`config.mk`:
```
export PLATFORM = asap7
export DESIGN_NAME = pwm_duty_ramp
export DESIGN_NICKNAME = d
export VERILOG_FILES = /design/src/rtl/pwm_duty_ramp_pkg.sv /design/src/rtl/pwm_tick_gen.sv /design/src/rtl/pwm_duty_ramp.sv
export SDC_FILE = /design/constraint.sdc
export NUM_CORES = 1
export LEC_CHECK = 0
export BUFFER_PORTS_ARGS = -buffer_cell BUFx2_ASAP7_75t_R
export CAP_MARGIN = 20
export CORE_ASPECT_RATIO = 1.4
export CORE_MARGIN = 1.2
export CORE_UTILIZATION = 47
export CORNER = WC
export DETAILED_ROUTE_END_ITERATION = 7
export PLACE_DENSITY = 0.64
export SYNTH_ARGS = -nofsm -noshare
export SYNTH_HDL_FRONTEND = slang
export SYNTH_HIERARCHICAL = 1
export SYNTH_MINIMUM_KEEP_SIZE = 0
export SYNTH_SLANG_ARGS = --single-unit
```
`constraint.sdc`:
```
# times in ps, capacitances in fF
create_clock -name clk -period 730 [get_ports clk]
set_clock_uncertainty 5 [all_clocks]
set_input_delay 0 -clock clk [delete_from_list [all_inputs] [get_ports clk]]
set_output_delay 0 -clock clk [all_outputs]
set_load 1 [all_outputs]
```
`src/rtl/pwm_duty_ramp_pkg.sv`:
```
// rtl/pwm_duty_ramp_pkg.sv - shared definitions for the duty ramp and PWM blocks
// Purpose: FSM state encodings and default clock/precision values shared with
//          the downstream PWM generator.
// Ports:   none (package).
package pwm_duty_ramp_pkg;

    // Encodings are fixed so other blocks can decode the state if needed.
    typedef enum logic [1:0] {
        ST_IDLE = 2'd0,
        ST_UP   = 2'd1,
        ST_DOWN = 2'd2
    } ramp_state_t;

    localparam int DEF_CLK_NUM   = 27000000;
    localparam int DEF_PRECISION = 8;

endpackage

```
`src/rtl/pwm_tick_gen.sv`:
```
// rtl/pwm_tick_gen.sv - periodic tick divider
// Purpose: counts 0..DIV-1 while enabled and flags the last count as a tick.
// Ports:
//   clk  in  system clock
//   rst  in  synchronous active-low reset
//   clr  in  restart the count at 0 on the next cycle
//   en   in  count enable
//   tick out high for the cycle in which the count equals DIV-1 (while en)
module pwm_tick_gen #(
    parameter int DIV = 1
) (
    input  logic clk,
    input  logic rst,
    input  logic clr,
    input  logic en,
    output logic tick
);

    localparam int W = (DIV < 1) ? 1 : $clog2(DIV + 1);
    localparam logic [W-1:0] LAST = W'(DIV - 1);

    logic [W-1:0] count;

    always_ff @(posedge clk) begin
        if (!rst) begin
            count <= '0;
        end else if (clr) begin
            count <= '0;
        end else if (en) begin
            if (count == LAST) begin
                count <= '0;
            end else begin
                count <= count + 1'b1;
            end
        end
    end

    assign tick = en && (count == LAST);

endmodule

```
`src/rtl/pwm_duty_ramp.sv`:
```
// rtl/pwm_duty_ramp.sv - slew-rate-limited duty sequencer for the PWM compare input
// Purpose: accepts a target duty over valid/ready and steps compare toward it
//          by STEP_SIZE every CLK_NUM/STEP_HZ clocks, clamping the final step.
// Ports:
//   clk           in  system clock
//   rst           in  synchronous active-low reset
//   target        in  requested final duty
//   target_valid  in  target offered
//   breathe       in  continuous triangle breathing (only with PWM_DUTY_RAMP_BREATHE_EN)
//   target_ready  out high only in IDLE and out of reset
//   compare       out current duty to the PWM compare input
//   busy          out ramp in progress
//   done          out one-cycle pulse when compare reaches the accepted target
// Build option: PWM_DUTY_RAMP_BREATHE_EN adds the breathe input.
module pwm_duty_ramp
    import pwm_duty_ramp_pkg::*;
#(
    parameter int CLK_NUM   = DEF_CLK_NUM,
    parameter int PRECISION = DEF_PRECISION,
    parameter int STEP_HZ   = 1000,
    parameter int STEP_SIZE = 1
) (
    input  logic                 clk,
    input  logic                 rst,
    input  logic [PRECISION-1:0] target,
    input  logic                 target_valid,
`ifdef PWM_DUTY_RAMP_BREATHE_EN
    input  logic                 breathe,
`endif
    output logic                 target_ready,
    output logic [PRECISION-1:0] compare,
    output logic                 busy,
    output logic                 done
);

    localparam int STEP_DIV = CLK_NUM / STEP_HZ;
    localparam logic [PRECISION-1:0] STEP = STEP_SIZE[PRECISION-1:0];

    ramp_state_t          state, state_nxt;
    logic [PRECISION-1:0] compare_nxt;
    logic [PRECISION-1:0] tgt, tgt_nxt;
    logic                 done_nxt;
    logic                 accept;
    logic [PRECISION-1:0] acc_tgt;
    logic                 tick;

    pwm_tick_gen #(
        .DIV (STEP_DIV)
    ) u_tick (
        .clk  (clk),
        .rst  (rst),
        .clr  (accept),
        .en   (busy),
        .tick (tick)
    );

    assign busy         = (state != ST_IDLE);
    assign target_ready = (state == ST_IDLE) && rst;

    always_ff @(posedge clk) begin
        if (!rst) begin
            state   <= ST_IDLE;
            compare <= '0;
            tgt     <= '0;
            done    <= 1'b0;
        end else begin
            state   <= state_nxt;
            compare <= compare_nxt;
            tgt     <= tgt_nxt;
            done    <= done_nxt;
        end
    end

    always_comb begin
        state_nxt   = state;
        compare_nxt = compare;
        tgt_nxt     = tgt;
        done_nxt    = 1'b0;
        accept      = 1'b0;
        acc_tgt     = target;

        // An external offer always wins; breathing only self-accepts when idle
        // and nobody upstream is asking for a specific duty.
        if (target_ready) begin
            if (target_valid) begin
                accept  = 1'b1;
                acc_tgt = target;
            end
`ifdef PWM_DUTY_RAMP_BREATHE_EN
            else if (breathe) begin
                accept  = 1'b1;
                acc_tgt = (compare == '0) ? '1 : '0;
            end
`endif
        end

        case (state)
            ST_IDLE: begin
                if (accept) begin
                    tgt_nxt = acc_tgt;
                    if (acc_tgt > compare) begin
                        state_nxt = ST_UP;
                    end else if (acc_tgt < compare) begin
                        state_nxt = ST_DOWN;
                    end else begin
                        done_nxt = 1'b1;
                    end
                end
            end
            // Step decisions use the remaining distance so compare never wraps.
            ST_UP: begin
                if (tick) begin
                    if ((tgt - compare) <= STEP) begin
                        compare_nxt = tgt;
                        state_nxt   = ST_IDLE;
                        done_nxt    = 1'b1;
                    end else begin
                        compare_nxt = compare + STEP;
                    end
                end
            end
            ST_DOWN: begin
                if (tick) begin
                    if ((compare - tgt) <= STEP) begin
                        compare_nxt = tgt;
                        state_nxt   = ST_IDLE;
                        done_nxt    = 1'b1;
                    end else begin
                        compare_nxt = compare - STEP;
                    end
                end
            end
            default: begin
                state_nxt = ST_IDLE;
            end
        endcase
    end

endmodule
```
==> results of run 1 <==
-- sequential cells by signal, indices dropped and copies added, names as in the netlist --
signal and count:
tgt 8, state 2, u_tick/count 15, compare 8
done 1
-- through the flow --
stage / total power (uW) / utilization [%] / hold slack, ps / std cells / area [um2]
global route: 180 / 55.2 / 0.106 / 479 / 49.5
finish: 175 / 55.2 / 2.62 / 479 / 49.5
detailed placement: 131 / 52.0 / 37.7 / 450 / 46.7
floorplan: 122 / - / -1.09 / 357 / 43.9
global placement: 131 / 52.0 / 36.9 / 450 / 46.7
CTS: 174 / 55.1 / 0.446 / 478 / 49.4
-- layer usage --
metal  global-route usage [%]  wire length [um]  up-vias
M1                          -                 -     1349
M2                       14.9               332     1904
M3                       19.3               554      162
M4                       1.72                57       38
M5                       3.40                44        0
M6                          0                 0        0
M7                          0                 0        -
-- cells in the final DEF, fill, tap and decap left out, types with 3 or more instances in the layout --
cell type | synthesis | final
AND2x2 | 16 | 16
AND3x1 | 30 | 30
AND4x1 | 9 | 9
AO21x1 | 15 | 15
AO221x1 | 4 | 4
AO22x1 | 3 | 3
AO32x1 | 7 | 7
BUFx2 | 15 | 55
BUFx4 | 0 | 5
DFFHQNx1 | 34 | 34
INVx1 | 27 | 27
INVx2 | 5 | 5
MAJx2 | 11 | 11
NAND2x1 | 26 | 26
NOR2x1 | 5 | 5
OA211x2 | 19 | 19
OA21x2 | 15 | 15
OAI21x1 | 11 | 11
OAI22x1 | 3 | 3
OR2x2 | 10 | 10
OR3x1 | 17 | 17
OR4x1 | 8 | 8
XNOR2x2 | 19 | 19
XOR2x2 | 12 | 12
-- report_power, final --
part           switching [uW]  total, uW  internal [uW]  leakage (uW)
sequential               4.14       53.3           49.1        0.0875
clock                    15.8       42.7           26.8        0.0243
combinational            40.8       78.6           37.3         0.532
-- area by class of cell --
| cell class | count | area [um2] | area share [%] |
|---|---|---|---|
| well taps | 82 | 2.39 | 4.83 |
| clock buffers | 8 | 1.27 | 2.56 |
| inverters | 33 | 1.55 | 3.12 |
| repair buffers | 55 | 4.01 | 8.11 |
| multi-input cells | 267 | 30.3 | 61.3 |
| flip-flops and latches | 34 | 9.91 | 20.0 |
-- how the worst min path moves through the flow --
stage	from	end	slack, ps	cells after the start
floorplan	rst	u_tick/count[0]	-1	1
global placement	target[5]	tgt[5]	37	2
detailed placement	target[5]	tgt[5]	38	2
CTS	target[1]	tgt[1]	0.4	4
global route	target[7]	tgt[7]	0.1	4
finish	target[6]	tgt[6]	3	4
-- critical path, stage by stage (launching register included) --
cell and delay (ps):
DFFHQNx1 105, INVx2 39, FAx1 109, OA211x2 66
OA211x2 56, OA211x2 67, NAND3x2 66, NAND2x1 43
AO32x1 56, OA211x2 55
-- cell families after synthesis --
group,Yosys count,share of synthesized area [%]
XOR/XNOR,32,11.7
buffers and inverters,56,8.28
flip-flops,34,22.6
AND/OR/NAND/NOR,131,27.9
AO/OA/AOI/OAI,91,25.3
adder cells (fa/ha/maj),13,4.22
-- timing repair --
item	in CTS	in global routing
setup buffers	0	0
setup endpoints to repair	0	0
resized for setup	0	0
hold endpoints to repair	12	1
hold buffers	20	1
==> results.yml, run 1 <==
global_routing:
  grt_overflow: 0
  grt_pass1_vias: 3239
  grt_usage_pct: 8.21
  grt_pass1_wl_um: 1540
  grt_max_degree: 27
cts:
  clk_pin_slew_ps: 36
  clk_latency_ps: 83
  cts_tree: "built"
  cts_buffers: 5
  htree_levels: 2
  cts_num_sinks: 34
  clockRootBuffer: "BUFx4"
  cts_buffer_depth: 2
cells_and_area:
  drive_gt1_share_pct: 46.9
  nets: 409
  nFillCells: 506
  area_growth_pct: 12.7
  n_antenna_cell: 0
logic_synthesis:
  netlist_instances: 357
  avgSynthCellArea_um2: 0.123
  ys_seq_elements: 34
  yosysMostFrequentCell: "DFFHQNx1"
  synth-main-ff-cell: "DFFHQNx1"
  synth_nets: 370
  syn-cell-area_um2: 43.9
  yosysTopAreaCellShare_pct: 22.6
  yosys-top-cells-area: "DFFHQNx1 (23%), XNOR2x2 (6.9%), AND3x1 (6.0%), NAND2x1 (5.2%), OA211x2 (5.1%)"
  yosys_warnings: 33
  yosysTopAreaCell: "DFFHQNx1"
  async_flop_share_pct: 0
  yosys-top-cells-count: "DFFHQNx1 (34), AND3x1 (30), INVx1 (27)"
  yosysSeqAreaShare_pct: 22.6
  synth_cell_type_count: 44
sta:
  drv_slew: 0
  fin_crit_ps: 674
  setup_slack_ps: 55.9
  worst_pin_slew_ps: 148
  relSlewSlack_pct: 53.9
  setup_tns_ps: 0
  max_freq_ghz: 1.48
  finalSetupViolations: 0
  rsz0062_at_grt: "false"
  fin_crit_sh_pct: 92.3
  hold_violations: 0
setup_path:
  r2r_start: "tgt[1]"
  reg2reg_setup_slack_ps: 56
  r2r_end: "done"
  reg2regPathDepth: 9
  end_kind: "flip-flop"
  start_kind: "flip-flop"
  criticalPathCategory: "flip-flop to flip-flop"
  crit_path_max_fanout: 14
  crit_start: "tgt[1]"
  required_ps: 803
  crit_arrival_ps: 747
  crit_end: "done"
floorplanning:
  die_y_um: 13.8
  die_w_um: 10.6
  io_pins: 22
  initial_utilization_pct: 48.9
  coreArea_um2: 89.7
  rows: 41
  die-area_um2: 146
power:
  ir_drop_mv: 1.25
  p_leak_uw: 0.644
  powerDensity_nw_per_um2: 3530
route:
  drc_errors: 0
  wire_per_inst_um: 2.06
  drt-total-wl_um: 989
  viasPerCell: 7.21
  dr.pass1.iters: 4
  dr_total_vias: 3453
  drt_iter0_markers: 74
  ant_nets: 0
outcome:
  outcome: "completed"
placement:
  gp_congestion: 0.648
  hpwl_um: 750
  place_ws_ps: 63.9
  port_buffers: 21
worst_hold_path:
  worstHoldPathType: "primary input to flip-flop"
job:
  cap_violations: 0
Power figures use the tool's default switching activity.
==> run 2, diff against run 1 <==
--- a/config.mk
+++ b/config.mk
@@ -12,9 +12,7 @@
 export CORE_UTILIZATION = 47
 export CORNER = WC
 export DETAILED_ROUTE_END_ITERATION = 7
-export PLACE_DENSITY = 0.64
+export PLACE_DENSITY = 0.65
 export SYNTH_ARGS = -nofsm -noshare
 export SYNTH_HDL_FRONTEND = slang
-export SYNTH_HIERARCHICAL = 1
-export SYNTH_MINIMUM_KEEP_SIZE = 0
 export SYNTH_SLANG_ARGS = --single-unit
==> run 2 against run 1 <==
Against the previous run:
- worst hold slack gained 0.29 ps
- core utilization down 0.17 points
- register-to-register slack got worse by 34 ps
- synthesized cell count down 6.2%
- clock power is 25% lower
- critical path type unchanged
- highest routed layer unchanged
==> results.yml, run 2 <==
placement:
  port_buffers: 21
  gp_congestion: 0.542
  hpwl_um: 665
  place_ws_ps: 22.8
  dp_cells: 430
  postPlaceCellArea_um2: 44.0
sta:
  whs_ps: 2.91
  worst_pin_slew_ps: 170
  hold_violations: 0
  finalSetupViolations: 0
  relSlewSlack_pct: 46.8
  max_freq_ghz: 1.41
  fin_crit_sh_pct: 97.0
  drv_slew: 0
  fin_crit_ps: 708
  setup_slack_ps: 21.5
  rsz0062_at_grt: "false"
logic_synthesis:
  yosysMostFrequentCell: "NAND2x1"
  yosysTopAreaCell: "DFFHQNx1"
  yosys-top-cells-area: "DFFHQNx1 (24%), NAND2x1 (8.2%), XOR2x2 (7.1%), AND3x1 (5.2%), OA21x2 (4.5%)"
  synth_nets: 348
  synth-main-ff-cell: "DFFHQNx1"
  syn-cell-area_um2: 40.7
  yosysTopAreaCellShare_pct: 24.4
  yosys-top-cells-count: "NAND2x1 (38), DFFHQNx1 (34), INVx1 (25)"
  avgSynthCellArea_um2: 0.121
  netlist_instances: 335
  yosys_warnings: 1
  async_flop_share_pct: 0
  yosysSeqAreaShare_pct: 24.4
  ys_seq_elements: 34
  synth_cell_type_count: 39
floorplanning:
  die_y_um: 13.4
  rows: 40
  coreArea_um2: 84.0
  io_pins: 22
  die_w_um: 10.3
  initial_utilization_pct: 48.5
  die-area_um2: 138
job:
  cap_violations: 0
setup_path:
  criticalPathCategory: "flip-flop to flip-flop"
  start_kind: "flip-flop"
  end_kind: "flip-flop"
  required_ps: 797
  crit_arrival_ps: 775
  crit_path_max_fanout: 14
power:
  switching_share_pct: 33.8
  seqPwrFrac_pct: 34.5
  combPwrFrac_pct: 44.6
  p_int_uw: 101
  powerDensity_nw_per_um2: 3320
  ir_drop_mv: 1.29
  p_switching_uw: 51.8
  p_clk_share_pct: 20.8
  p_leak_uw: 0.600
route:
  drc_errors: 0
  dr.pass1.iters: 3
  drt-total-wl_um: 844
  viasPerCell: 6.81
  dr_total_vias: 3106
  drt_iter0_markers: 55
  ant_nets: 0
  wire_per_inst_um: 1.85
cells_and_area:
  largest_reg_flops: 15
  nets: 388
  drive_gt1_share_pct: 43.1
  nFillCells: 477
  largest-register: "u_tick.count"
  final_area_um2: 46.2
  n_antenna_cell: 0
  instances_no_fill: 456
  area_growth_pct: 13.5
  top_regs: "u_tick.count (15), compare (8), tgt (8)"
  mostFrequentLayoutCells: "BUFx2 (55), NAND2x1 (38), DFFHQNx1 (34)"
  final_common_cell: "BUFx2"
global_routing:
  grt_overflow: 0
  grt_usage_pct: 7.49
  grt_max_degree: 25
  grt_pass1_wl_um: 1370
  grt_pass1_vias: 2943
worst_hold_path:
  worstHoldPathType: "primary input to flip-flop"
cts:
  clockRootBuffer: "BUFx4"
  clk_pin_slew_ps: 33
  cts_tree: "built"
  htree_levels: 2
  cts_buffer_depth: 2
  cts_buffers: 5
  clk_latency_ps: 79
  cts_num_sinks: 34
outcome:
  outcome: "completed"
run 2: kinds of logic after synthesis:
logic type	count (synthesis)	share of synthesized area, %
flip-flops	34	24.4
XOR/XNOR	30	11.9
adder cells (fa/ha/maj)	13	4.55
AND/OR/NAND/NOR	132	30.0
AO/OA/AOI/OAI	76	21.7
buffers and inverters	50	7.60
run 2: power groups by stage:
stage | Combinational [uW] | Clock, uW | Sequential (uW)
after global placement | 66.4 | 0 | 54.7
after global routing | 71.3 | 33.2 | 53.2
after floorplan | 60.7 | 0 | 53.4
after CTS | 67.9 | 32.3 | 53.0
after detailed placement | 66.4 | 0 | 54.7
final | 68.3 | 31.9 | 52.9
run 2: final cells by class:
class / instances / area [um2] / area share, %
multi-input combinational: 251 / 27.7 / 60.0
tap: 80 / 2.33 / 5.05
inverter: 28 / 1.31 / 2.84
timing repair buffer: 55 / 4.02 / 8.71
clock buffer: 8 / 0.904 / 1.96
sequential: 34 / 9.91 / 21.5
run 2: final timing paths:
path	depth (start not counted)	endpoint	slack [ps]	from
max reg2reg	14	compare[4]	22	tgt[0]
max	14	compare[4]	22	tgt[0]
min	4	tgt[3]	3	target[3]
min reg2reg	2	u_tick.count[11]	99	u_tick.count[11]
run 2: critical path, stage by stage (launching register included):
cell,delay [ps]
DFFHQNx1,86
INVx1,28
NAND2x1,21
FAx1,58
NOR2x1,35
AO221x1,57
AO222x2,66
NAND2x1,20
XOR2x2,41
OR5x1,65
OA21x2,69
BUFx2,57
NAND2x1,23
AO32x1,41
AOI221x1,25
run 2: through the flow:
stage | setup TNS [ps] | total power (uW) | utilization [%]
finish | 0 | 153 | 55.0
global route | 0 | 158 | 55.0
CTS | 0 | 153 | 54.9
detailed placement | 0 | 121 | 52.3
global placement | 0 | 121 | 52.3
floorplan | -0.453 | 114 | -
run 2: what timing repair did:
item	4_1_cts	5_1_grt
setup endpoints to repair	0	2
setup buffers	0	1
gates resized for setup	0	0
hold buffers	17	0
endpoints found under the hold margin	14	0
run 2: routing by layer:
| metal | share of wire, % | vias up | global-route usage, % | routed length (um) |
|---|---|---|---|---|
| M7 | 0 | - | 0 | 0 |
| M6 | 0 | 0 | 0 | 0 |
| M5 | 1.9 | 0 | 1.53 | 16 |
| M4 | 4.1 | 16 | 1.38 | 35 |
| M3 | 58 | 106 | 18.9 | 493 |
| M2 | 35 | 1736 | 13.8 | 299 |
| M1 | - | 1248 | - | - |
==> run 3, diff against run 2 <==
--- a/config.mk
+++ b/config.mk
@@ -11,8 +11,10 @@
 export CORE_MARGIN = 1.2
 export CORE_UTILIZATION = 47
 export CORNER = WC
+export CTS_CLUSTER_DIAMETER = 40
 export DETAILED_ROUTE_END_ITERATION = 7
 export PLACE_DENSITY = 0.65
+export REMOVE_ABC_BUFFERS = 1
 export SYNTH_ARGS = -nofsm -noshare
 export SYNTH_HDL_FRONTEND = slang
 export SYNTH_SLANG_ARGS = --single-unit
==> run 3 against run 2 <==
Against the previous run:
- critical path depth unchanged
- first-iteration DRC count up 1.8%
- worst setup slack gained 7.3 ps
- clock power down 3%
- sequential share of layout area down 0.18 points
- cell area up 0.85%
- combinational power up 0.6%
- largest cell class unchanged
- highest routed layer unchanged
==> results.yml, run 3 (same netlist as run 2, synthesis figures left out) <==
outcome:
  outcome: "completed"
setup_path:
  crit_top_cell: "NAND2x1"
  reg2regPathDepth: 14
  critPathMaxStageDelay_ps: 84
  r2r_end: "compare[3]"
  reg2reg_setup_slack_ps: 29
  crit_end: "compare[3]"
  crit_start: "tgt[0]"
  crit_path_max_fanout: 11
  crit_arrival_ps: 772
  criticalPathCategory: "flip-flop to flip-flop"
  required_ps: 801
  path_cells: "INVx1 -> NAND2x1 -> FAx1 -> NOR2x1 -> AO221x1 -> AO222x2 -> NAND2x1 -> XOR2x2 -> OR5x1 -> OA21x2 -> BUFx2 -> AOI22x1 -> AO22x1 -> AOI221x1"
  critPathSlowestCell: "DFFHQNx1"
  r2r_start: "tgt[0]"
  start_kind: "flip-flop"
  end_kind: "flip-flop"
cells_and_area:
  final_common_cell: "BUFx2"
  largest_reg_flops: 15
  n_antenna_cell: 0
  drive_gt1_share_pct: 44.0
  nets: 394
  instances_no_fill: 462
  top_regs: "u_tick.count (15), compare (8), tgt (8)"
  mostFrequentLayoutCells: "BUFx2 (59), NAND2x1 (38), DFFHQNx1 (34)"
  area_growth_pct: 14.4
  final_core_util_pct: 55.5
  largest-register: "u_tick.count"
sta:
  drv_slew: 0
  max_freq_ghz: 1.43
  setup_slack_ps: 28.8
  worst_pin_slew_ps: 161
  fin_crit_ps: 701
  relSlewSlack_pct: 49.8
  finalSetupViolations: 0
  rsz0062_at_grt: "false"
  fin_crit_sh_pct: 96.1
  setup_tns_ps: 0
  hold_violations: 0
route:
  dr.max_layer_used: "M5"
  drt_iter0_markers: 56
  wire_per_inst_um: 1.96
  drc_errors: 0
  routed-wl-m3_um: 534
  ant_nets: 0
  dr_total_vias: 3113
  dr.pass1.iters: 3
  wirelength_m2_um: 306
  m4_length_um: 40
  viasPerCell: 6.74
  drt-total-wl_um: 904
worst_hold_path:
  worstHoldPathType: "primary input to flip-flop"
cts:
  cts_tree: "built"
  clockRootBuffer: "BUFx4"
  cts-resized-gates: 0
  cts_buffers: 5
  clk_latency_ps: 81
  cts_num_sinks: 34
  clk_pin_slew_ps: 32
  htree_levels: 2
  cts_buffer_depth: 2
floorplanning:
  die_y_um: 13.4
  rows: 40
  die-area_um2: 138
  coreArea_um2: 84.0
  die_w_um: 10.3
  io_pins: 22
  initial_utilization_pct: 48.5
global_routing:
  grt_overflow: 0
  grt_pass1_vias: 3011
  grt_max_degree: 25
  grt_pass1_wl_um: 1430
  grt_usage_pct: 8.11
power:
  ir_drop_mv: 0.927
  powerDensity_nw_per_um2: 3270
  p_leak_uw: 0.611
  total_power_uw: 152
placement:
  port_buffers: 21
  hpwl_um: 700
  place_ws_ps: 22.3
  gp_congestion: 0.520
  dp_cells: 434
job:
  cap_violations: 0
==> run 3: power breakdown <==
group / switching, uW / internal (uW) / total (uW)
logic: 33.1 / 35.1 / 68.7
registers: 3.92 / 48.8 / 52.8
clock network: 15.3 / 15.5 / 30.8
==> run 3: per-layer routing <==
layer	vias to the layer above	global-route usage, %
M1	1260	-
M2	1726	14.1
M3	104	20.2
M4	23	1.83
M5	0	2.57
M6	0	0
M7	-	0
==> run 3: area by class of cell <==
type	instances	area (um2)
Multi-Input combinational cell	251	27.7
Inverter	28	1.30
Fill cell	472	37.4
Tap cell	80	2.33
Timing Repair Buffer	61	4.48
Clock buffer	8	0.860
Sequential cell	34	9.91
==> run 3: timing repair <==
item | 4_1_cts | 5_1_grt
hold buffers | 18 | 0
setup buffers | 0 | 2
hold endpoints to repair | 14 | 0
endpoints found under the setup margin | 0 | 5
==> run 3: critical path: cells and delay by family (launching register included) <==
kind            cells  cell delay [ps]
buf+inv             2               80
simple gates        4              152
fa+ha+maj           1               60
compound gates      6              272
flops               1               84
xor+xnor            1               42
==> run 3: worst min-delay path by stage <==
stage          depth (start not counted)         start         endpoint  slack [ps]
6_report                               3  target_valid  u_tick.count[0]           2
5_1_grt                                4     target[1]           tgt[1]         0.2
4_1_cts                                4     target[1]           tgt[1]        0.01
3_5_place_dp                           2     target[2]           tgt[2]          39
3_3_place_gp                           2     target[1]           tgt[1]          39
2_1_floorplan                          1           rst  u_tick.count[0]          -2
==> run 3: per-stage QoR <==
stage	cell area [um2]	hold WS (ps)
after floorplan	38.9	-2.14
after global placement	44.2	38.7
after detailed placement	44.2	39.4
after CTS	46.4	0.0118
after global routing	46.6	0.182
final	46.6	2.09
